The PDK used here is ASAP7 with modified .lib files: the timing, capacitance and power values were changed, while the .lef, .gds and wire RC files are unchanged. All results below are for the modified .lib, and differ from what the original PDK gives.

**config.mk**
```make
export PLATFORM = asap7
export DESIGN_NAME = fault_alarm
export DESIGN_NICKNAME = d
export VERILOG_FILES = /design/src/rtl/fault_alarm.sv
export SDC_FILE = /design/constraint.sdc
export NUM_CORES = 1
export LEC_CHECK = 0
export ABC_AREA = 0
export BC_NLDM_LIB_FILES = /design/modified/asap7sc7p5t_AO_RVT_FF_nldm_211120.lib /design/modified/asap7sc7p5t_INVBUF_RVT_FF_nldm_220122.lib /design/modified/asap7sc7p5t_OA_RVT_FF_nldm_211120.lib /design/modified/asap7sc7p5t_SIMPLE_RVT_FF_nldm_211120.lib /design/modified/asap7sc7p5t_SEQ_RVT_FF_nldm_220123.lib
export BUFFER_PORTS_ARGS = -buffer_cell BUFx4_ASAP7_75t_R
export CORE_AREA = 0.8 0.8 13.9 14.1
export CORNER = BC
export CTS_BUF_LIST = BUFx8_ASAP7_75t_R
export CTS_CLUSTER_DIAMETER = 30
export CTS_CLUSTER_SIZE = 24
export DETAILED_ROUTE_END_ITERATION = 8
export DIE_AREA = 0 0 14.7 14.9
export PLACE_DENSITY = 0.61
export SYNTH_ARGS = -nofsm -noshare
export SYNTH_HDL_FRONTEND = slang
export SYNTH_SLANG_ARGS = --single-unit
```
**constraint.sdc**
```tcl
# times in ps, capacitances in fF
create_clock -name clk -period 415 [get_ports clk]
set_input_delay 62.25 -clock clk [delete_from_list [all_inputs] [get_ports clk]]
set_output_delay 62.25 -clock clk [all_outputs]
set_load 0.5 [all_outputs]
```
**src/rtl/fault_alarm.sv**
```systemverilog
// rtl/fault_alarm.sv - per-channel fault persistence alarm with event FIFO
module fault_alarm #(
    parameter int PERSIST = 4,
    parameter int SEV_MIN = 1
) (
    input  logic        clk,
    input  logic        reset,
    input  logic [2:0]  sev,
    input  logic [1:0]  chan,
    input  logic        ack,
    input  logic [1:0]  ack_chan,
    output logic        alarm,
    output logic [11:0] ch_status,
    output logic        evt_valid,
    input  logic        evt_ready,
    output logic [1:0]  evt_chan,
    output logic [2:0]  evt_sev,
    output logic        overflow
);
    typedef enum logic {IDLE, ALARM} state_t;

    localparam logic [2:0] PERSIST_L = 3'(PERSIST);
    localparam logic [2:0] SEV_MIN_L = 3'(SEV_MIN);

    state_t     state      [4];
    logic [2:0] cnt        [4];
    logic [2:0] pk         [4];
    logic [2:0] run_max    [4];
    state_t     nxt_state  [4];
    logic [2:0] nxt_cnt    [4];
    logic [2:0] nxt_pk     [4];
    logic [2:0] nxt_max    [4];
    logic       nxt_alarm;
    logic [11:0] nxt_status;

    logic [2:0] sev_c;
    logic       qual;
    logic       push;
    logic [2:0] push_sev;

    logic [1:0] mem_chan [4];
    logic [2:0] mem_sev  [4];
    logic [1:0] wr_ptr;
    logic [1:0] rd_ptr;
    logic [2:0] count;
    logic       pop;
    logic       do_push;

    assign sev_c = (sev > 3'd4) ? 3'd4 : sev;
    assign qual  = (sev_c >= SEV_MIN_L);

    // An ack is applied first, so a coincident sample starts a fresh run from IDLE.
    always_comb begin
        push       = 1'b0;
        push_sev   = 3'd0;
        nxt_alarm  = 1'b0;
        nxt_status = 12'd0;
        for (int k = 0; k < 4; k++) begin
            logic acked;
            acked        = ack && (ack_chan == 2'(k));
            nxt_state[k] = acked ? IDLE : state[k];
            nxt_cnt[k]   = acked ? 3'd0 : cnt[k];
            nxt_max[k]   = acked ? 3'd0 : run_max[k];
            nxt_pk[k]    = acked ? 3'd0 : pk[k];
            if (chan == 2'(k)) begin
                if (nxt_state[k] == IDLE) begin
                    if (qual) begin
                        nxt_cnt[k] = (nxt_cnt[k] >= PERSIST_L) ? PERSIST_L : nxt_cnt[k] + 3'd1;
                        nxt_max[k] = (sev_c > nxt_max[k]) ? sev_c : nxt_max[k];
                        if (nxt_cnt[k] == PERSIST_L) begin
                            nxt_state[k] = ALARM;
                            nxt_pk[k]    = nxt_max[k];
                            push         = 1'b1;
                            push_sev     = nxt_max[k];
                        end
                    end else begin
                        nxt_cnt[k] = 3'd0;
                        nxt_max[k] = 3'd0;
                    end
                end else if (qual && (sev_c > nxt_pk[k])) begin
                    nxt_pk[k] = sev_c;
                    push      = 1'b1;
                    push_sev  = sev_c;
                end
            end
            if (nxt_state[k] == ALARM) begin
                nxt_alarm          = 1'b1;
                nxt_status[3*k +: 3] = nxt_pk[k];
            end
        end
    end

    assign evt_valid = (count != 3'd0);
    assign pop       = evt_valid && evt_ready;
    assign do_push   = push && ((count != 3'd4) || pop);
    assign evt_chan  = evt_valid ? mem_chan[rd_ptr] : 2'd0;
    assign evt_sev   = evt_valid ? mem_sev[rd_ptr]  : 3'd0;

    always_ff @(posedge clk) begin
        if (reset) begin
            for (int k = 0; k < 4; k++) begin
                state[k]    <= IDLE;
                cnt[k]      <= 3'd0;
                pk[k]       <= 3'd0;
                run_max[k]  <= 3'd0;
                mem_chan[k] <= 2'd0;
                mem_sev[k]  <= 3'd0;
            end
            alarm     <= 1'b0;
            ch_status <= 12'd0;
            wr_ptr    <= 2'd0;
            rd_ptr    <= 2'd0;
            count     <= 3'd0;
            overflow  <= 1'b0;
        end else begin
            for (int k = 0; k < 4; k++) begin
                state[k]   <= nxt_state[k];
                cnt[k]     <= nxt_cnt[k];
                pk[k]      <= nxt_pk[k];
                run_max[k] <= nxt_max[k];
            end
            alarm     <= nxt_alarm;
            ch_status <= nxt_status;
            if (do_push) begin
                mem_chan[wr_ptr] <= chan;
                mem_sev[wr_ptr]  <= push_sev;
                wr_ptr           <= wr_ptr + 2'd1;
            end
            if (pop) begin
                rd_ptr <= rd_ptr + 2'd1;
            end
            case ({do_push, pop})
                2'b10:   count <= count + 3'd1;
                2'b01:   count <= count - 3'd1;
                default: count <= count;
            endcase
            if (push && !do_push) begin
                overflow <= 1'b1;
            end
        end
    end
endmodule

```
**asap7_excerpts/config.mk**
```make
# Excerpt of asap7/config.mk
# A value set with ?= is a default, which the design's own settings replace.
export DONT_USE_CELLS          = *x1p*_ASAP7* *xp*_ASAP7*
export DONT_USE_CELLS          += SDF* ICG*
export PLACE_DENSITY ?= 0.60
export MIN_ROUTING_LAYER       ?= M2
export MIN_CLK_ROUTING_LAYER   ?= M4
export MAX_ROUTING_LAYER       ?= M7
```
**asap7_excerpts/tech.lef**
```lef
# Excerpt of asap7/lef/asap7_tech_1x_201209.lef
LAYER M1
  TYPE ROUTING ;
  DIRECTION VERTICAL ;
  PITCH 0.036 ;
  WIDTH 0.018 ;
END M1
LAYER M2
  TYPE ROUTING ;
  DIRECTION HORIZONTAL ;
  WIDTH 0.018 ;
  PITCH 0.045 0.036 ;
END M2
LAYER M3
  TYPE ROUTING ;
  DIRECTION VERTICAL ;
  PITCH 0.036 ;
  WIDTH 0.018 ;
END M3
LAYER M4
  TYPE ROUTING ;
  DIRECTION HORIZONTAL ;
  PITCH 0.048 ;
  WIDTH 0.024 ;
END M4
LAYER M5
  TYPE ROUTING ;
  DIRECTION VERTICAL ;
  PITCH 0.048 ;
  WIDTH 0.024 ;
END M5
LAYER M6
  TYPE ROUTING ;
  DIRECTION HORIZONTAL ;
  PITCH 0.064 ;
  WIDTH 0.032 ;
END M6
LAYER M7
  TYPE ROUTING ;
  DIRECTION VERTICAL ;
  PITCH 0.064 ;
  WIDTH 0.032 ;
  TYPE ROUTING ;
  DIRECTION VERTICAL ;
END M7
# Excerpt of asap7/lef/asap7sc7p5t_28_R_1x_220121a.lef
SITE asap7sc7p5t
  CLASS CORE ;
  SIZE 0.054 BY 0.270 ;
END asap7sc7p5t
```
**asap7_excerpts/setRC.tcl**
```tcl
# Excerpt of asap7/setRC.tcl
# kohm/um and fF/um, for estimates until the routed wires are extracted.
set_layer_rc -layer M2 -resistance 4.62311E-02 -capacitance 1.84542E-01
set_layer_rc -layer M3 -resistance 3.63251E-02 -capacitance 1.53955E-01
set_layer_rc -layer M4 -resistance 2.03083E-02 -capacitance 1.89434E-01
set_layer_rc -layer M5 -resistance 1.93005E-02 -capacitance 1.71593E-01
set_layer_rc -layer M6 -resistance 1.18619E-02 -capacitance 1.76146E-01
set_layer_rc -layer M7 -resistance 1.25311E-02 -capacitance 1.47030E-01
set_wire_rc -signal -resistance 3.23151E-02 -capacitance 1.73323E-01
set_wire_rc -clock -resistance 5.13971E-02 -capacitance 1.44549E-01
```
**asap7_excerpts/modified/cells.lib**
```liberty
/* modified .lib: these are not the original PDK's values */
/* An excerpt, not the whole library; the values are the modified ones that the flow read. Cells:
   for some kinds of gate, the type with the most total area after synthesis of run 1. It also
   covers part of the worst setup path after synthesis of run 1. Delay tables are given for some
   arcs of that path, cut to the rows and columns near its slews and loads. Of an arc's conditions,
   only those that set its delay on the path are kept. The other tables are samples, cut to their
   first index points. All files have the units and conditions of the first. Other cells, attributes
   and tables are omitted. */
/* /design/modified/asap7sc7p5t_AO_RVT_FF_nldm_211120.lib (modified) */
library (asap7sc7p5t_AO_RVT_FF_nldm_211120) {
  delay_model : table_lookup;
  capacitive_load_unit (1,ff);
  leakage_power_unit : "1pW";
  time_unit : "1ps";
  voltage_unit : "1V";
  nom_voltage : 0.77;
  lu_table_template (delay_template_7x7_x1) {
    variable_1 : input_net_transition;
    variable_2 : total_output_net_capacitance;
  }
  cell (AO21x1_ASAP7_75t_R) {
    area : 0.08748;
    leakage_power () {
      value : 54.13;
    }
    pin (Y) {
      direction : output;
      function : "(A1 * A2) + (B)";
    }
    pin (A1) {
      direction : input;
      capacitance : 0.508407;
    }
    pin (A2) {
      direction : input;
      capacitance : 0.520022;
    }
    pin (B) {
      direction : input;
      capacitance : 0.52026;
    }
  }
  cell (AOI221x1_ASAP7_75t_R) {
    area : 0.20412;
    pin (Y) {
      direction : output;
      function : "(!A1 * !B1 * !C) + (!A1 * !B2 * !C) + (!A2 * !B1 * !C) + (!A2 * !B2 * !C)";
      timing () {
        related_pin : "A2";
        timing_sense : negative_unate;
        timing_type : combinational;
        when : "(A1 * !B1 * !B2 * !C)";
        cell_fall (delay_template_7x7_x1) {
          index_1 ("10, 20, 40");
          index_2 ("1.44, 2.88");
          values ( \
            "22.0523, 30.1842", \
            "24.6829, 32.7837", \
            "29.3204, 38.0473" \
          );
        }
      }
    }
    pin (A1) {
      direction : input;
      capacitance : 0.800044;
    }
    pin (A2) {
      direction : input;
      capacitance : 0.762361;
    }
    pin (B1) {
      direction : input;
      capacitance : 0.802008;
    }
    pin (B2) {
      direction : input;
      capacitance : 0.768502;
    }
    pin (C) {
      direction : input;
      capacitance : 0.78174;
    }
  }
}
/* /design/modified/asap7sc7p5t_INVBUF_RVT_FF_nldm_220122.lib (modified) */
library (asap7sc7p5t_INVBUF_RVT_FF_nldm_211120) {
  lu_table_template (delay_template_7x7_x1) {
    variable_1 : input_net_transition;
    variable_2 : total_output_net_capacitance;
  }
  cell (BUFx2_ASAP7_75t_R) {
    area : 0.0729;
    leakage_power () {
      value : 67.8433;
    }
    pin (Y) {
      direction : output;
      function : "A";
    }
    pin (A) {
      direction : input;
      capacitance : 0.582812;
    }
  }
  cell (BUFx6f_ASAP7_75t_R) {
    area : 0.1458;
    pin (Y) {
      direction : output;
      function : "A";
      timing () {
        related_pin : "A";
        timing_sense : positive_unate;
        timing_type : combinational;
        cell_fall (delay_template_7x7_x1) {
          index_1 ("5, 10, 20");
          index_2 ("5.76, 11.52, 23.04");
          values ( \
            "17.8126, 21.4852, 28.0001", \
            "20.0787, 23.7783, 30.2801", \
            "24.2335, 27.8653, 34.3635" \
          );
        }
      }
    }
    pin (A) {
      direction : input;
      capacitance : 1.34649;
    }
  }
  cell (INVx1_ASAP7_75t_R) {
    area : 0.04374;
    leakage_power () {
      value : 17.9389;
    }
    pin (Y) {
      direction : output;
      function : "!A";
    }
    pin (A) {
      direction : input;
      capacitance : 0.499113;
    }
  }
  cell (INVx5_ASAP7_75t_R) {
    area : 0.10206;
    pin (Y) {
      direction : output;
      function : "!A";
      timing () {
        related_pin : "A";
        timing_sense : negative_unate;
        timing_type : combinational;
        cell_rise (delay_template_7x7_x1) {
          index_1 ("5, 10, 20");
          index_2 ("2.88, 5.76");
          values ( \
            "9.51336, 12.7523", \
            "12.1383, 16.1428", \
            "15.8374, 21.166" \
          );
        }
      }
    }
    pin (A) {
      direction : input;
      capacitance : 2.35675;
    }
  }
}
/* /design/modified/asap7sc7p5t_OA_RVT_FF_nldm_211120.lib (modified) */
library (asap7sc7p5t_OA_RVT_FF_nldm_211120) {
  lu_table_template (delay_template_7x7_x1) {
    variable_1 : input_net_transition;
    variable_2 : total_output_net_capacitance;
  }
  power_lut_template (power_template_7x7_x1) {
    variable_1 : input_transition_time;
    variable_2 : total_output_net_capacitance;
  }
  cell (OA211x2_ASAP7_75t_R) {
    area : 0.11664;
    pin (Y) {
      direction : output;
      function : "(A1 * B * C) + (A2 * B * C)";
      timing () {
        related_pin : "B";
        timing_sense : positive_unate;
        timing_type : combinational;
        when : "(A1 * !A2 * C)";
        cell_rise (delay_template_7x7_x1) {
          index_1 ("5, 10, 20");
          index_2 ("1.44, 2.88, 5.76");
          values ( \
            "33.5753, 38.4031, 46.428", \
            "35.2879, 40.1142, 48.1426", \
            "38.8749, 43.702, 51.7237" \
          );
        }
      }
    }
    pin (A1) {
      direction : input;
      capacitance : 0.449168;
    }
    pin (A2) {
      direction : input;
      capacitance : 0.473448;
    }
    pin (B) {
      direction : input;
      capacitance : 0.362724;
    }
    pin (C) {
      direction : input;
      capacitance : 0.371227;
    }
  }
  cell (OA21x2_ASAP7_75t_R) {
    area : 0.10206;
    leakage_power () {
      value : 65.1162;
    }
    pin (Y) {
      direction : output;
      function : "(A1 * B) + (A2 * B)";
      internal_power () {
        related_pin : "B";
        when : "(!A1 * A2)";
        rise_power (power_template_7x7_x1) {
          index_1 ("5, 10, 20");
          index_2 ("1.44, 2.88");
          values ( \
            "0.185724, 0.194319", \
            "0.180677, 0.188702", \
            "0.176609, 0.182351" \
          );
        }
      }
    }
    pin (A1) {
      direction : input;
      capacitance : 0.513236;
    }
    pin (A2) {
      direction : input;
      capacitance : 0.538247;
    }
    pin (B) {
      direction : input;
      capacitance : 0.528146;
    }
  }
}
/* /design/modified/asap7sc7p5t_SIMPLE_RVT_FF_nldm_211120.lib (modified) */
library (asap7sc7p5t_SIMPLE_RVT_FF_nldm_250407) {
  lu_table_template (delay_template_7x7) {
    variable_1 : input_net_transition;
    variable_2 : total_output_net_capacitance;
  }
  power_lut_template (power_template_7x7) {
    variable_1 : input_transition_time;
    variable_2 : total_output_net_capacitance;
  }
  cell (AND2x2_ASAP7_75t_R) {
    area : 0.08748;
    cell_leakage_power : 57.5754;
    leakage_power () {
      value : 57.5754;
    }
    pin (Y) {
      direction : output;
      function : "(A * B)";
    }
    pin (A) {
      direction : input;
      capacitance : 0.452422;
    }
    pin (B) {
      direction : input;
      capacitance : 0.461609;
    }
  }
  cell (AND5x2_ASAP7_75t_R) {
    area : 0.2916;
    pin (Y) {
      direction : output;
      function : "(A * B * C * D * E)";
      timing () {
        related_pin : "C";
        timing_sense : positive_unate;
        timing_type : combinational;
        cell_fall (delay_template_7x7) {
          index_1 ("20, 40");
          index_2 ("5.76, 11.52");
          values ( \
            "32.0626, 39.841", \
            "38.6696, 46.4641" \
          );
        }
      }
    }
    pin (A) {
      direction : input;
      capacitance : 0.869304;
    }
    pin (B) {
      direction : input;
      capacitance : 0.83088;
    }
    pin (C) {
      direction : input;
      capacitance : 0.856312;
    }
    pin (D) {
      direction : input;
      capacitance : 0.829672;
    }
    pin (E) {
      direction : input;
      capacitance : 0.820296;
    }
  }
  cell (NAND2x1_ASAP7_75t_R) {
    area : 0.08748;
    cell_leakage_power : 48.195;
    leakage_power () {
      value : 48.195;
    }
    pin (Y) {
      direction : output;
      function : "(!A) + (!B)";
      timing () {
        related_pin : "B";
        timing_sense : negative_unate;
        timing_type : combinational;
        cell_rise (delay_template_7x7) {
          index_1 ("10, 20, 40");
          index_2 ("0.72, 1.44, 2.88");
          values ( \
            "11.7838, 14.9737, 20.9742", \
            "15.1698, 19.3884, 26.0698", \
            "20.1278, 25.6549, 34.4263" \
          );
        }
      }
      internal_power () {
        related_pin : "B";
        rise_power (power_template_7x7) {
          index_1 ("5, 10, 20");
          index_2 ("0.72, 1.44");
          values ( \
            "0.227913, 0.249183", \
            "0.20787, 0.226324", \
            "0.200784, 0.211824" \
          );
        }
      }
    }
    pin (A) {
      direction : input;
      capacitance : 0.938713;
    }
    pin (B) {
      direction : input;
      capacitance : 0.940078;
    }
  }
  cell (NOR2x1_ASAP7_75t_R) {
    area : 0.08748;
    cell_leakage_power : 27.9825;
    leakage_power () {
      value : 27.9825;
    }
    pin (Y) {
      direction : output;
      function : "(!A * !B)";
      timing () {
        related_pin : "A";
        timing_sense : negative_unate;
        timing_type : combinational;
        cell_rise (delay_template_7x7) {
          index_1 ("5, 10, 20");
          index_2 ("0.72, 1.44");
          values ( \
            "7.89409, 10.0919", \
            "9.31204, 11.58", \
            "11.1388, 13.8429" \
          );
        }
      }
    }
    pin (A) {
      direction : input;
      capacitance : 0.926024;
    }
    pin (B) {
      direction : input;
      capacitance : 0.938561;
    }
  }
  cell (OR3x1_ASAP7_75t_R) {
    area : 0.08748;
    cell_leakage_power : 53.877;
    leakage_power () {
      value : 53.877;
    }
    pin (Y) {
      direction : output;
      function : "(A) + (B) + (C)";
    }
    pin (A) {
      direction : input;
      capacitance : 0.496808;
    }
    pin (B) {
      direction : input;
      capacitance : 0.466022;
    }
    pin (C) {
      direction : input;
      capacitance : 0.491164;
    }
  }
  cell (OR4x2_ASAP7_75t_R) {
    area : 0.11664;
    pin (Y) {
      direction : output;
      function : "(A) + (B) + (C) + (D)";
      timing () {
        related_pin : "C";
        timing_sense : positive_unate;
        timing_type : combinational;
        cell_fall (delay_template_7x7) {
          index_1 ("10, 20");
          index_2 ("1.44, 2.88");
          values ( \
            "41.335, 45.561", \
            "43.5659, 47.7902" \
          );
        }
      }
    }
    pin (A) {
      direction : input;
      capacitance : 0.499284;
    }
    pin (B) {
      direction : input;
      capacitance : 0.466617;
    }
    pin (C) {
      direction : input;
      capacitance : 0.464879;
    }
    pin (D) {
      direction : input;
      capacitance : 0.478583;
    }
  }
  cell (XNOR2x2_ASAP7_75t_R) {
    area : 0.16038;
    cell_leakage_power : 103.425;
    leakage_power () {
      value : 103.425;
    }
    pin (Y) {
      direction : output;
      function : "(A * B) + (!A * !B)";
      timing () {
        related_pin : "A";
        timing_sense : non_unate;
        timing_type : combinational;
        cell_rise (delay_template_7x7) {
          index_1 ("5, 10, 20");
          index_2 ("1.44, 2.88");
          values ( \
            "35.8721, 39.7947", \
            "37.8709, 41.8029", \
            "41.3693, 45.2962" \
          );
        }
      }
    }
    pin (A) {
      direction : input;
      capacitance : 0.952371;
    }
    pin (B) {
      direction : input;
      capacitance : 0.892619;
    }
  }
}
/* /design/modified/asap7sc7p5t_SEQ_RVT_FF_nldm_220123.lib (modified) */
library (asap7sc7p5t_SEQ_RVT_FF_nldm_220123) {
  lu_table_template (delay_template_7x7) {
    variable_1 : input_net_transition;
    variable_2 : total_output_net_capacitance;
  }
  power_lut_template (passive_power_template_7x1) {
    variable_1 : input_transition_time;
  }
  cell (DFFHQNx1_ASAP7_75t_R) {
    area : 0.2916;
    leakage_power () {
      value : 85.8979;
    }
    pin (QN) {
      direction : output;
      function : "IQN";
      timing () {
        related_pin : "CLK";
        timing_sense : non_unate;
        timing_type : rising_edge;
        cell_rise (delay_template_7x7) {
          index_1 ("5, 10");
          index_2 ("0.72, 1.44");
          values ( \
            "48.6071, 53.4041", \
            "50.872, 55.6118" \
          );
        }
      }
    }
    pin (CLK) {
      direction : input;
      capacitance : 0.412388;
      internal_power () {
        when : "(!D * !QN)";
        fall_power (passive_power_template_7x1) {
          index_1 ("5, 10, 20");
          values ( \
            "0.854027, 0.847134, 0.840998" \
          );
        }
      }
    }
    pin (D) {
      direction : input;
      capacitance : 0.490866;
    }
    ff (IQN,IQNN) {
      clocked_on : "CLK";
      next_state : "!D";
    }
  }
}
```
(results with the modified .lib)
**Word level (Yosys, flattened, before mapping)**

Memory sizes are Yosys's and may differ from the RTL's. A register that Yosys moved wholly into a read port is not among the register bits.
Index checks and enable logic that the tools add are counted.

- Reduce and logical (&&, ||, !) cells: 23
- Order comparisons: 14
- Mux-type cells: 162
- Equality and inequality tests: 13
- Bitwise gates (word level): 20
- $add $sub $neg: 8

Operator list:

| cell | count |
|---|---|
| 3-bit 2-to-1 mux | 99 |
| 1-bit 2-to-1 mux | 54 |
| 3-bit greater-than comparator | 8 |
| 2-bit 2-to-1 mux | 8 |
| 1-bit OR | 16 |
| 3-bit by 1-bit adder with 3-bit output, second input constant | 5 |
| 3-bit equality test, second input constant | 4 |
| 3-bit >= comparator, second input constant | 4 |
| 1-bit logical AND | 11 |
| 2-bit equality test, second input constant | 5 |
| 2-bit OR reduction | 5 |
| 2-bit by 1-bit equality test with 1-bit output, second input constant | 3 |
| 3-bit case mux with 2 select lines | 1 |
| 2-bit by 1-bit adder with 2-bit output, second input constant | 2 |
| 2-bit logical NOT | 2 |
| 1-bit NOT | 4 |
| 3-bit by 1-bit >= comparator with 1-bit output, second input constant | 1 |
| 3-bit greater-than comparator, second input constant | 1 |
| 3-bit inequality test, second input constant | 1 |
| 3-bit nonzero test | 1 |
| 3-bit OR reduction | 1 |
| 3-bit by 1-bit subtractor with 3-bit output, second input constant | 1 |
| 2-bit nonzero test | 1 |
| 1-bit logical NOT | 1 |
| 1-bit logical OR | 1 |

- Bits of input ports: 11
- Bits in registers: 21
- Memories: 6
- Bits in writable memories: 60

Memories:

| memory | words | width | read ports | clocked after memory_dff | write ports | line | RTL |
|---|---|---|---|---|---|---|---|
| cnt | 4 | 3 | 4 | 0 | 4 | 26 | `logic [2:0] cnt [4];` |
| mem_sev | 4 | 3 | 1 | 1 | 4 | 42 | `logic [2:0] mem_sev [4];` |
| pk | 4 | 3 | 4 | 0 | 4 | 27 | `logic [2:0] pk [4];` |
| run_max | 4 | 3 | 4 | 0 | 4 | 28 | `logic [2:0] run_max [4];` |
| mem_chan | 4 | 2 | 1 | 1 | 4 | 41 | `logic [1:0] mem_chan [4];` |
| state | 4 | 1 | 4 | 0 | 4 | 25 | `state_t state [4];` |

**Longest topological paths before layout**

Gate-level depths: netlist of run 1.

- Depth in word-level cells: 28
- Mapped depth: 12
- Mapped depth without buffers: 8

**Worst setup path after synthesis of run 1**

Ideal clock, no wire load.

- Path type: in2reg
- From: input ack_chan[1]
- To: memory mem_sev[1][2]
- Cell stages on the path: 12
- Arrival time: 373.6 ps
- Buffers on the path: 4
- Slack: 19.8 ps
- Library setup time: 21.6 ps
- Cells stage by stage: BUFx6f > INVx5 > AND3x1 > BUFx3 > AOI221x1 > OR3x1 > AND5x2 > OR4x2 > BUFx6f > NAND2x1 > OA211x2 > BUFx3

RTL lines:

| what | line | RTL |
|---|---|---|
| from (decl) | 11 | `input logic [1:0] ack_chan,` |
| to (decl) | 42 |  |

**Use of the excerpt's cells after synthesis of run 1**

Cells by type:

| cell type | count | total area (um^2) |
|---|---|---|
| DFFHQNx1 | 83 | 24.203 |
| NAND2x1 | 53 | 4.636 |
| OA21x2 | 41 | 4.184 |
| AND2x2 | 46 | 4.024 |
| OR3x1 | 43 | 3.762 |
| OA211x2 | 32 | 3.732 |
| AO21x1 | 42 | 3.674 |
| NOR2x1 | 34 | 2.974 |
| INVx1 | 60 | 2.624 |
| BUFx2 | 32 | 2.333 |
| AOI221x1 | 4 | 0.816 |
| BUFx6f | 3 | 0.437 |
| XNOR2x2 | 2 | 0.321 |
| AND5x2 | 1 | 0.292 |
| OR4x2 | 1 | 0.117 |
| INVx5 | 1 | 0.102 |
| types not in the excerpt (22) | 154 | 17.788 |
| all cells | 632 | 76.020 |

**Cell delays on the worst setup path before layout of run 1**

Ideal clock, no wire load.

- Path type: in2reg
- Input arrival: 62.2 ps

Arcs:

| cell type | pins | edge in and out | input slew (ps) | fanout | output load (fF) | cell delay (ps) | output arrival (ps) |
|---|---|---|---|---|---|---|---|
| BUFx6f | A->Y | fall->fall | 0.0 | 8 | 7.04 | 16.4 | 78.6 |
| INVx5 | A->Y | fall->rise | 12.5 | 8 | 5.38 | 16.8 | 95.5 |
| AND3x1 | A->Y | rise->rise | 20.4 | 1 | 0.70 | 21.8 | 117.3 |
| BUFx3 | A->Y | rise->rise | 10.6 | 10 | 5.52 | 23.6 | 140.9 |
| AOI221x1 | A2->Y | rise->fall | 19.1 | 4 | 2.35 | 29.6 | 170.4 |
| OR3x1 | A->Y | fall->fall | 44.9 | 3 | 2.66 | 43.5 | 213.9 |
| AND5x2 | C->Y | fall->fall | 24.2 | 7 | 3.52 | 30.4 | 244.3 |
| OR4x2 | C->Y | fall->fall | 14.7 | 1 | 1.34 | 42.1 | 286.4 |
| BUFx6f | A->Y | fall->fall | 15.6 | 10 | 6.56 | 22.9 | 309.3 |
| NAND2x1 | B->Y | fall->rise | 12.3 | 1 | 0.36 | 10.9 | 320.2 |
| OA211x2 | B->Y | rise->rise | 18.9 | 1 | 0.70 | 36.0 | 356.2 |
| BUFx3 | A->Y | rise->rise | 13.6 | 1 | 0.49 | 17.4 | 373.6 |

- Arrival time: 373.6 ps
- Data required time: 393.4 ps
- Slack: 19.8 ps

(results with the modified .lib)
==> results.md, run 1 <==
- Status: finished, final reports clean
- DP HPWL: 1200 µm
- Clk pin slew, worst setup/hold paths: 16 ps
- First-pass GRT wire length: 2520 µm
- Routed length on M4: 101 µm
- Async set-reset flop share out of synthesis: 0%
- Max cap viols: 0
- Hold/Removal Path Class: in2reg
- Fin crit period: 370 ps
- Worst setup SP type: flop
- Post-synthesis sequential area ratio: 31.8%
- Number of vias per cell: 7.47
- Syn Area/Cell: 0.120 µm²
- TritonCTS clock tree: done
- Area Growth Syn to Fin: 10.7%
- M3 WL: 813 µm
- PnR worst setup slack: 45.0 ps
- Flop2flop setup slack: 51 ps
- Clock root buffer: BUFx8
- Vias in the first global route: 5201
- Slew Viols, Final: 0
- Clock tree sinks: 83
- Cts hold-fix bufs: 0
- Cts repair resizes: 0
- Synthesized netlist net count: 643
- Layout cell share with drive strength beyond 1: 35.6%
- Clock skew: 3.23 ps
- Synthesized cell area: 76.0 µm²
- Pwr dens: 8050 nW/µm²
- Max Root-Sink Buffers: 2
- Final-layout fill cell count: 948
- Antenna cell count: 0
- Core area: 173 µm²
- Worst-skew pair later-pin latency: 57 ps
- Placement Setup Slack: 9.95 ps
- Max VDD drop: 2.29 mV
- Routed wire length: 1600 µm
- M2 wire length: 639 µm
- CP Class: reg2out
- Commonest non-fill, non-tap cell in the layout: DFFHQNx1
- Fin. Hold Viols: 0
- Multi-input logic area: 45.2 µm²
- Remaining Overflow, GRT: 0
- Leak: 36.7 nW
- Post-CTS Setup Bufs: 0
- Primary FF master, synth: DFFHQNx1
- Area after DPL: 81.8 µm²
- Worst Tran Pin Value: 149 ps
- Worst Path Required: 353 ps
- Starting DRT DRC Count: 158
- Largest fanout on the critical path: 20
- Num ports: 31
- Seq. cell area: 24.2 µm²
- Synth Register Bits: 83
- FP Rows: 49
- RSZ-0062 raised after global routing: false
- Cells after synthesis: 632
- Via count: 5748
- Core Util, Final: 48.7%
- Slew margin rel.: 53.3%
- Total track usage: 8.96%
- Fin cells: 769
- Design Area, Final: 84.2 µm²
- Wire length per cell: 2.07 µm
- Tcrit/Tclk final: 89.2%
- WP data arrival: 308 ps
- Post-route ant nets: 0
- Crit path capture type: output port
- Initial Util: 44.0%
- H-tree lvl count: 3
- RD Place Congestion: 0.599
- PortBufs: 30
- Max Clk Rate: 2.70 GHz
- Largest net degree at the start of global routing: 43
- Placed cells: 753
- Num CTS Buffers: 9
- Nets: 677
- Die area: 219 µm²
- Synthesis Warnings: 1
- Cell variety after synth: 38
- Setup TNS: 0 ps
- DRC: 0
- Die Span Y: 14.9 µm
- Commonest non-fill, non-tap cells in the layout: DFFHQNx1, INVx1, NAND2x1, AND2x2, OR3x1
- Setup Viol. Count Final: 0
- DR top layer: M5
- Die W: 14.7 µm
- 1st-pass router iterations: 4
## area by class of cell
type / count / share of cell area [%]
multi-input cells: 440 / 53.7
clock inverters: 5 / 0.537
inverters: 62 / 3.31
clock buffers: 11 / 2.29
repair buffers: 70 / 8.00
well taps: 98 / 3.40
flip-flops and latches: 83 / 28.8
## layer usage
layer  vias up  track usage, %
M6           0               0
M7           -               0
M1        2275               -
M4          32            1.66
M5           0            2.70
M2        3164            20.6
M3         277            18.4
## path summary, 6_finish.rpt
| path | from | to | cells past startpoint |
|---|---|---|---|
| worst max-delay path | flop | evt_chan[1] | 3 |
| worst min-delay path | chan[0] | mem_chan[3][0] | 3 |
| worst max register to register | cnt[2][2] | mem_sev[0][2] | 8 |
| worst min register to register | mem_sev[2][1] | mem_sev[2][1] | 2 |
## power breakdown
| group | total [W] | internal [W] | leakage [nW] | switching [W] |
|---|---|---|---|---|
| sequential | 0.000369 | 0.000362 | 7.79 | 0.00000657 |
| clock | 0.000220 | 0.000120 | 1.49 | 0.0000996 |
| combinational | 0.0000894 | 0.0000429 | 27.4 | 0.0000465 |
| total | 0.000678 | 0.000525 | 36.7 | 0.000153 |
## kinds of logic after synthesis
family / count (synthesis) / synth area share (%)
xor+xnor: 2 / 0.422
simple gates: 246 / 29.8
flops: 83 / 31.8
buf+inv: 109 / 8.69
compound gates: 192 / 29.3
## flip-flops by register name, summed over array words and instances, names as in the netlist, 3 cells and up, named ones only
signal	cells
run_max	12
mem_sev	12
cnt	12
mem_chan	8
ch_status	12
count	3
state	4
pk	12
## worst max-delay path, cell delays in order (launching register included)
cell and delay [ps]:
DFFHQNx1 110, OA211x2 79, OA21x2 33, BUFx4 25
## per-stage QoR
| step | power (W) | hold slack, ps |
|---|---|---|
| after floorplan | 0.000453 | 58.9 |
| after global placement | 0.000469 | 62.7 |
| after detailed placement | 0.000470 | 63.3 |
| after CTS | 0.000681 | 42.1 |
| after global routing | 0.000694 | 43.2 |
| final | 0.000678 | 44.3 |
## cell usage after synthesis (all sizes together), types with 20 or more instances
master  instances  area share (%)
NAND2          53             6.1
AO21           42             4.8
INV            62             3.7
AOI21          21             3.2
OA211          32             4.9
OR3            44             5.1
DFFHQN         83              32
NOR2           34             3.9
OA21           41             5.5
BUF            47             5.0
AND2           46             5.3
AND3           20             2.3
No activity file was read; power rests on OpenSTA's default activity.
==> inputs of run 2 (changes only) <==
==> config.mk (replaced) <==
export PLATFORM = asap7
export DESIGN_NAME = fault_alarm
export DESIGN_NICKNAME = d
export VERILOG_FILES = /design/src/rtl/fault_alarm.sv
export SDC_FILE = /design/constraint.sdc
export NUM_CORES = 1
export LEC_CHECK = 0
export ABC_AREA = 1
export BC_NLDM_LIB_FILES = /design/modified/asap7sc7p5t_AO_RVT_FF_nldm_211120.lib /design/modified/asap7sc7p5t_INVBUF_RVT_FF_nldm_220122.lib /design/modified/asap7sc7p5t_OA_RVT_FF_nldm_211120.lib /design/modified/asap7sc7p5t_SIMPLE_RVT_FF_nldm_211120.lib /design/modified/asap7sc7p5t_SEQ_RVT_FF_nldm_220123.lib
export BUFFER_PORTS_ARGS = -buffer_cell BUFx4_ASAP7_75t_R
export CORE_AREA = 0.8 0.8 14.2 14.4
export CORNER = BC
export CTS_BUF_LIST = BUFx8_ASAP7_75t_R
export CTS_CLUSTER_DIAMETER = 30
export CTS_CLUSTER_SIZE = 24
export DETAILED_ROUTE_END_ITERATION = 8
export DIE_AREA = 0 0 15 15.2
export GPL_ROUTABILITY_DRIVEN = 0
export PLACE_DENSITY = 0.61
export SLEW_MARGIN = 20
export SYNTH_ARGS = -nofsm -noshare
export SYNTH_HDL_FRONTEND = slang
export SYNTH_SLANG_ARGS = --single-unit
(results with the modified .lib)
==> run 2 against run 1 <==
Against the previous run: core utilization rose by 0.69 points; first-iteration DRC count is 48% lower; synthesized area up 4.4%; critical path depth grew 13; non-clock buffer count is 13 higher; critical path type is now in2reg; largest cell class unchanged; highest routed layer unchanged.
==> results.md, run 2 <==
- Status: finished, final reports clean
- Max VDD drop: 2.23 mV
- Top-count cell post-synth: NOR2x1
- Flop2flop setup slack: 75 ps
- Starting DRT DRC Count: 82
- Largest fanout on the critical path: 13
- CP dominant cell by count: AOI21x1
- Core Util, Final: 49.4%
- Largest cells by area after synthesis: DFFHQNx1, NOR2x1, AOI21x1
- Cells after synthesis: 688
- CP Buf/Inv Count: 6
- Commonest non-fill, non-tap cells in the layout: NOR2x1, INVx1, DFFHQNx1, AOI21x1, BUFx3
- Critical Path Start: ack
- Synth Register Bits: 83
- Core area: 180 µm²
- Combinational Power Share: 23.4%
- Primary FF master, synth: DFFHQNx1
- Design Area, Final: 88.9 µm²
- Reg power frac: 49.9%
- Clk pin slew, worst setup/hold paths: 17 ps
- Worst Setup EP: mem_chan[2][0]
- Vias in the first global route: 5543
- Adder-Cell Fraction of Synth Area: 0%
- Commonest non-fill, non-tap cell in the layout: NOR2x1
- Area Growth Syn to Fin: 12.1%
- Antenna cell count: 0
- Remaining Overflow, GRT: 0
- Clock skew: 5.02 ps
- Fin crit period: 364 ps
- Tcrit/Tclk final: 87.7%
- First-pass GRT wire length: 2620 µm
- Commonest cells in the netlist: NOR2x1, INVx1, DFFHQNx1
- Via count: 5577
- FF-to-FF End: mem_sev[1][1]
- Nets: 760
- Initial Util: 44.1%
- PortBufs: 30
- Leak: 36.7 nW
- Multi-input logic area: 46.3 µm²
- Post-synthesis sequential area ratio: 30.5%
- XOR/XNOR Fraction of Synth Area: 0%
- Max cap viols: 0
- Post-CTS Setup Bufs: 0
- Compound-gate portion of the synthesized area: 25.8%
- Die area: 228 µm²
- Cts hold-fix bufs: 0
- Worst path cell trace: BUFx4 -> INVx2 -> BUFx3 -> NOR2x1 -> AOI21x1 -> INVx1 -> AOI21x1 -> AOI21x1 -> NOR2x1 -> NOR2x1 -> NOR2x1 -> AOI21x1 -> BUFx3 -> AOI21x1 -> INVx3 -> OAI22x1
- Max Root-Sink Buffers: 2
- WP data arrival: 404 ps
- RSZ-0062 raised after global routing: false
- Num CTS Buffers: 9
- Crit. path cell count: 16
- Fin. Hold Viols: 0
- Synthesized cell area: 79.3 µm²
- Simple-gate share of the synthesized area: 32.5%
- Number of vias per cell: 6.53
- Worst Path Required: 455 ps
- Num ports: 31
- Die Span Y: 15.2 µm
- Clock root buffer: BUFx8
- R2R depth: 12
- Layout cell share with drive strength beyond 1: 27.7%
- Syn Area/Cell: 0.115 µm²
- CP Class: in2reg
- Hold WS: 43.4 ps
- Cell variety after synth: 34
- Largest family of logic cells by synthesized area: simple AND/OR/NAND/NOR gates
- Slew margin rel.: 70.2%
- Wire length per cell: 1.89 µm
- Worst path slowest cell: BUFx3
- Worst Tran Pin Value: 95.2 ps
- Cts repair resizes: 0
- Pwr dens: 8600 nW/µm²
- FP Rows: 50
- TritonCTS clock tree: done
- H-tree lvl count: 3
- Synthesized netlist net count: 699
- Area leader, netlist: DFFHQNx1
- Slew Viols, Final: 0
- Worst-skew pair later-pin latency: 58 ps
- Clock network power share: 26.7%
- Internal power: 0.000556 W
- Max Clk Rate: 2.75 GHz
- Post-route ant nets: 0
- Seq. cell area: 24.2 µm²
- Crit path capture type: flop
- Total track usage: 9.01%
- DP HPWL: 1270 µm
- Crit-path leading delay family: buffers and inverters
- Clock tree sinks: 83
- Worst setup SP type: primary input
- Final-layout fill cell count: 969
- DRC: 0
- 1st-pass router iterations: 2
- Slowest stage delay, CP: 38 ps
- Worst R2R Start: pk[3][2]
- Synthesis Warnings: 1
- Yosys top cell area share: 30.5%
- Largest net degree at the start of global routing: 28
- Hold/Removal Path Class: in2reg
- Routed wire length: 1610 µm
- Async set-reset flop share out of synthesis: 0%
- Net Switching: 0.000208 W
- Setup Viol. Count Final: 0
- Die W: 15 µm
- Switching Fraction: 27.2%
- Area after DPL: 86.8 µm²
==> run 2: cell count changes after synthesis, moves of 7 or more <==
cell / previous run / this run
OA211x2: 32 / 13
NOR2x1: 34 / 148
INVx2: 1 / 8
AOI21x1: 21 / 60
AND4x1: 13 / 0
OA21x2: 41 / 26
INVx1: 60 / 96
BUFx2: 32 / 20
AO221x1: 8 / 0
AO21x1: 42 / 32
OR2x2: 17 / 0
OR3x1: 43 / 1
NAND2x1: 53 / 40
AO32x1: 10 / 1
==> run 2: worst min-delay path by stage <==
stage | end | from | slack (ps) | cells after the start
after floorplan | mem_chan[0][0] | mem_chan[0][0] | 50 | 1
after global placement | mem_chan[0][0] | mem_chan[0][0] | 51 | 1
after detailed placement | mem_chan[0][1] | mem_chan[0][1] | 52 | 1
after CTS | mem_chan[2][1] | chan[1] | 43 | 3
after global routing | mem_chan[2][1] | chan[1] | 43 | 3
final | mem_chan[2][1] | chan[1] | 43 | 3
==> run 2: power groups by stage <==
stage,Sequential [W],Clock (W),Combinational [W]
after floorplan,0.000393,0,0.000146
after global placement,0.000394,0,0.000178
after detailed placement,0.000394,0,0.000179
after CTS,0.000382,0.000207,0.000180
after global routing,0.000382,0.000217,0.000189
final,0.000382,0.000204,0.000179
==> run 2: final cells by class <==
class / instances / area share (%)
well taps: 100 / 3.28
flip-flops and latches: 83 / 27.2
multi-input cells: 458 / 52.0
repair buffers: 83 / 8.79
clock inverters: 7 / 0.640
inverters: 114 / 6.26
clock buffers: 9 / 1.77
==> run 2: metal layers <==
layer,part of all wire [%],vias up,global-route usage [%],routed length [µm]
M5,1.4,0,1.70,23
M1,-,2310,-,-
M4,6.1,29,2.05,98
M3,51,197,19.0,823
M2,41,3041,20.8,669
M6,0,0,0,0
M7,0,-,0,0
==> run 2: stage by stage <==
step | setup WS [ps] | total power [W] | setup TNS [ps] | instances
6_report | 51.0 | 0.000765 | 0 | 854
5_1_grt | 34.2 | 0.000787 | 0 | 854
4_1_cts | 53.1 | 0.000769 | 0 | 854
3_5_place_dp | -3.82 | 0.000574 | -14.9 | 838
3_3_place_gp | 2.57 | 0.000572 | 0 | 838
2_1_floorplan | 25.3 | 0.000540 | 0 | 688
==> run 2: tightest hold or removal path, stage by stage <==
cell and delay, ps:
BUFx4 25, INVx1 18, OAI22x1 13
==> run 2: cells by family after synthesis <==
kind of cell	after synthesis
AOI/OAI and AO/OA	178
buffers and inverters	147
DFF	83
and+or+nand+nor	280
==> inputs of run 3 (changes only) <==
--- a/config.mk
+++ b/config.mk
@@ -16,7 +16,7 @@
 export DETAILED_ROUTE_END_ITERATION = 8
 export DIE_AREA = 0 0 15 15.2
 export GPL_ROUTABILITY_DRIVEN = 0
-export PLACE_DENSITY = 0.61
+export PLACE_DENSITY = 0.64
 export SLEW_MARGIN = 20
 export SYNTH_ARGS = -nofsm -noshare
 export SYNTH_HDL_FRONTEND = slang
==> constraint.sdc (replaced) <==
# times in ps, capacitances in fF
create_clock -name clk -period 295 [get_ports clk]
set_input_delay 44.25 -clock clk [delete_from_list [all_inputs] [get_ports clk]]
set_output_delay 44.25 -clock clk [all_outputs]
set_load 0.5 [all_outputs]
(results with the modified .lib)
==> run 3 against run 2 <==
Against the previous run: the flow now finishes with violations (setup timing); first-iteration DRC count rose by 22%; critical path depth fell by 3; die area did not move; sequential power rose by 41%; cell area rose by 11%; sequential share of layout area fell by 2.8 points; core utilization rose by 5.7 points; non-clock buffer count rose by 80; total power rose by 50%; routed wire length rose by 1.4%; clock skew fell by 1.9 ps.
==> results.md, run 3 (synthesized netlist as in run 2, its figures left out) <==
- Status: finished with violations
- Violated checks: setup timing
- Hold/Removal Path Class: in2reg
- Flop2flop setup slack: -21 ps
- Via count: 5928
- Worst Tran Pin Value: 77.5 ps
- Crit path capture type: flop
- Slowest stage delay, CP: 56 ps
- Pwr dens: 11600 nW/µm²
- Commonest non-fill, non-tap cells in the layout: NOR2x1, BUFx3, INVx1, DFFHQNx1, AOI21x1
- Power Total: 0.00115 W
- Fin. Hold Viols: 0
- Slew Viols, Final: 0
- Die Span Y: 15.2 µm
- Initial Util: 44.1%
- First-pass GRT wire length: 2660 µm
- TritonCTS clock tree: done
- Worst Setup EP: mem_sev[1][2]
- CP Class: reg2reg
- PortBufs: 30
- Fin crit period: 316 ps
- Remaining Overflow, GRT: 0
- Post-route ant nets: 0
- Worst R2R Start: pk[1][2]
- DP HPWL: 1270 µm
- Layout cell share with drive strength beyond 1: 39.0%
- PnR worst setup slack: -20.5 ps
- Num CTS Buffers: 9
- Die W: 15 µm
- Antenna cell count: 0
- Starting DRT DRC Count: 100
- Clk pin slew, worst setup/hold paths: 17 ps
- FF-to-FF End: mem_sev[1][2]
- Max Clk Rate: 3.17 GHz
- Max Root-Sink Buffers: 2
- Placement Setup Slack: -95.8 ps
- Largest net degree at the start of global routing: 24
- Largest fanout on the critical path: 7
- Critical Path Start: pk[1][2]
- H-tree lvl count: 3
- Tcrit/Tclk final: 107%
- Max VDD drop: 3.19 mV
- Commonest non-fill, non-tap cell in the layout: NOR2x1
- Worst Path Required: 339 ps
- Vias in the first global route: 5781
- WP data arrival: 360 ps
- Number of vias per cell: 6.33
- Hold WS: 26.6 ps
- Nets: 842
- Total track usage: 9.04%
- Worst path slowest cell: DFFHQNx1
- Cts hold-fix bufs: 0
- Max cap viols: 0
- Die area: 228 µm²
- Core Util, Final: 55.0%
- CP dominant cell by count: AOI21x1
- Num ports: 31
- Slew margin rel.: 75.8%
- RSZ-0062 raised after global routing: true
- Clock root buffer: BUFx8
- 1st-pass router iterations: 4
- Worst setup SP type: flop
- Area Growth Syn to Fin: 24.9%
- Clock tree sinks: 83
- Leak: 45.0 nW
- R2R depth: 13
- Core area: 180 µm²
- Clock skew: 3.10 ps
- FP Rows: 50
- Wire length per cell: 1.75 µm
- Routed wire length: 1640 µm
- Worst-skew pair later-pin latency: 56 ps
- DRC: 0
- Setup Viol. Count Final: 24
- Worst path cell trace: AOI21x1 -> INVx1 -> AOI21x1 -> AOI21x1 -> NOR2x1 -> NOR2x1 -> NOR2x1 -> AOI21x1 -> BUFx6f -> AND2x2 -> AND2x2 -> AOI21x1 -> INVx3
==> run 3: changes by cell type in the layout (fill, tap and decap cells not counted), sizes merged <==
| cell | change |
|---|---|
| BUF | +82 |
| INV | -1 |
| AND3 | +1 |
==> run 3: worst min path at each step <==
stage | startpoint | end | slack, ps | cells after the start
2_1_floorplan | chan[1] | mem_chan[2][1] | 49 | 2
3_3_place_gp | mem_chan[0][0] | mem_chan[0][0] | 51 | 1
3_5_place_dp | mem_chan[0][1] | mem_chan[0][1] | 52 | 1
4_1_cts | reset | wr_ptr[0] | 24 | 3
5_1_grt | reset | wr_ptr[0] | 26 | 3
6_report | reset | wr_ptr[0] | 27 | 3
==> run 3: layout make-up <==
class	count	area (µm²)
Fill cell	958	81.0
Multi-Input combinational cell	459	48.2
Sequential cell	83	24.2
Timing Repair Buffer	163	15.5
Inverter	114	5.86
Tap cell	100	2.92
Clock buffer	11	1.92
Clock inverter	5	0.452
Timing Repair inverter	1	0.0729
==> run 3: worst max-delay path, delay by kind of cell (launching register included) <==
kind	cells	cell delay, ps
AOI/OAI and AO/OA	5	92
and+or+nand+nor	5	84
buffers and inverters	3	68
DFF	1	56
==> run 3: repair_timing <==
| item | CTS | global route |
|---|---|---|
| pin swaps | 7 | 11 |
| setup buffers | 4 | 7 |
| gates resized for setup | 20 | 21 |
| setup endpoints to repair | 31 | 34 |
| gates cloned | 3 | 0 |
==> run 3: stage by stage <==
step	TNS, ps	area [µm²]	std cells
finish	-369	99.1	936
global route	-608	99.1	936
floorplan	-1417	80.7	688
global placement	-3358	94.0	906
CTS	-381	97.6	929
detailed placement	-3484	94.0	906
==> run 3: per-layer routing <==
layer / track usage, % / routed length (µm) / vias up / share of wire, %
M1: - / - / 2475 / -
M2: 19.8 / 654 / 3195 / 40
M4: 1.59 / 97 / 34 / 5.9
M3: 19.8 / 848 / 224 / 52
M5: 2.43 / 35 / 0 / 2.1
M7: 0 / 0 / - / 0
M6: 0 / 0 / 0 / 0
==> run 3: where the power goes <==
group	leakage [nW]	switching (W)	internal (W)
Clock	1.49	0.000143	0.000169
Sequential	7.81	0.0000118	0.000526
Combinational	35.7	0.000151	0.000147
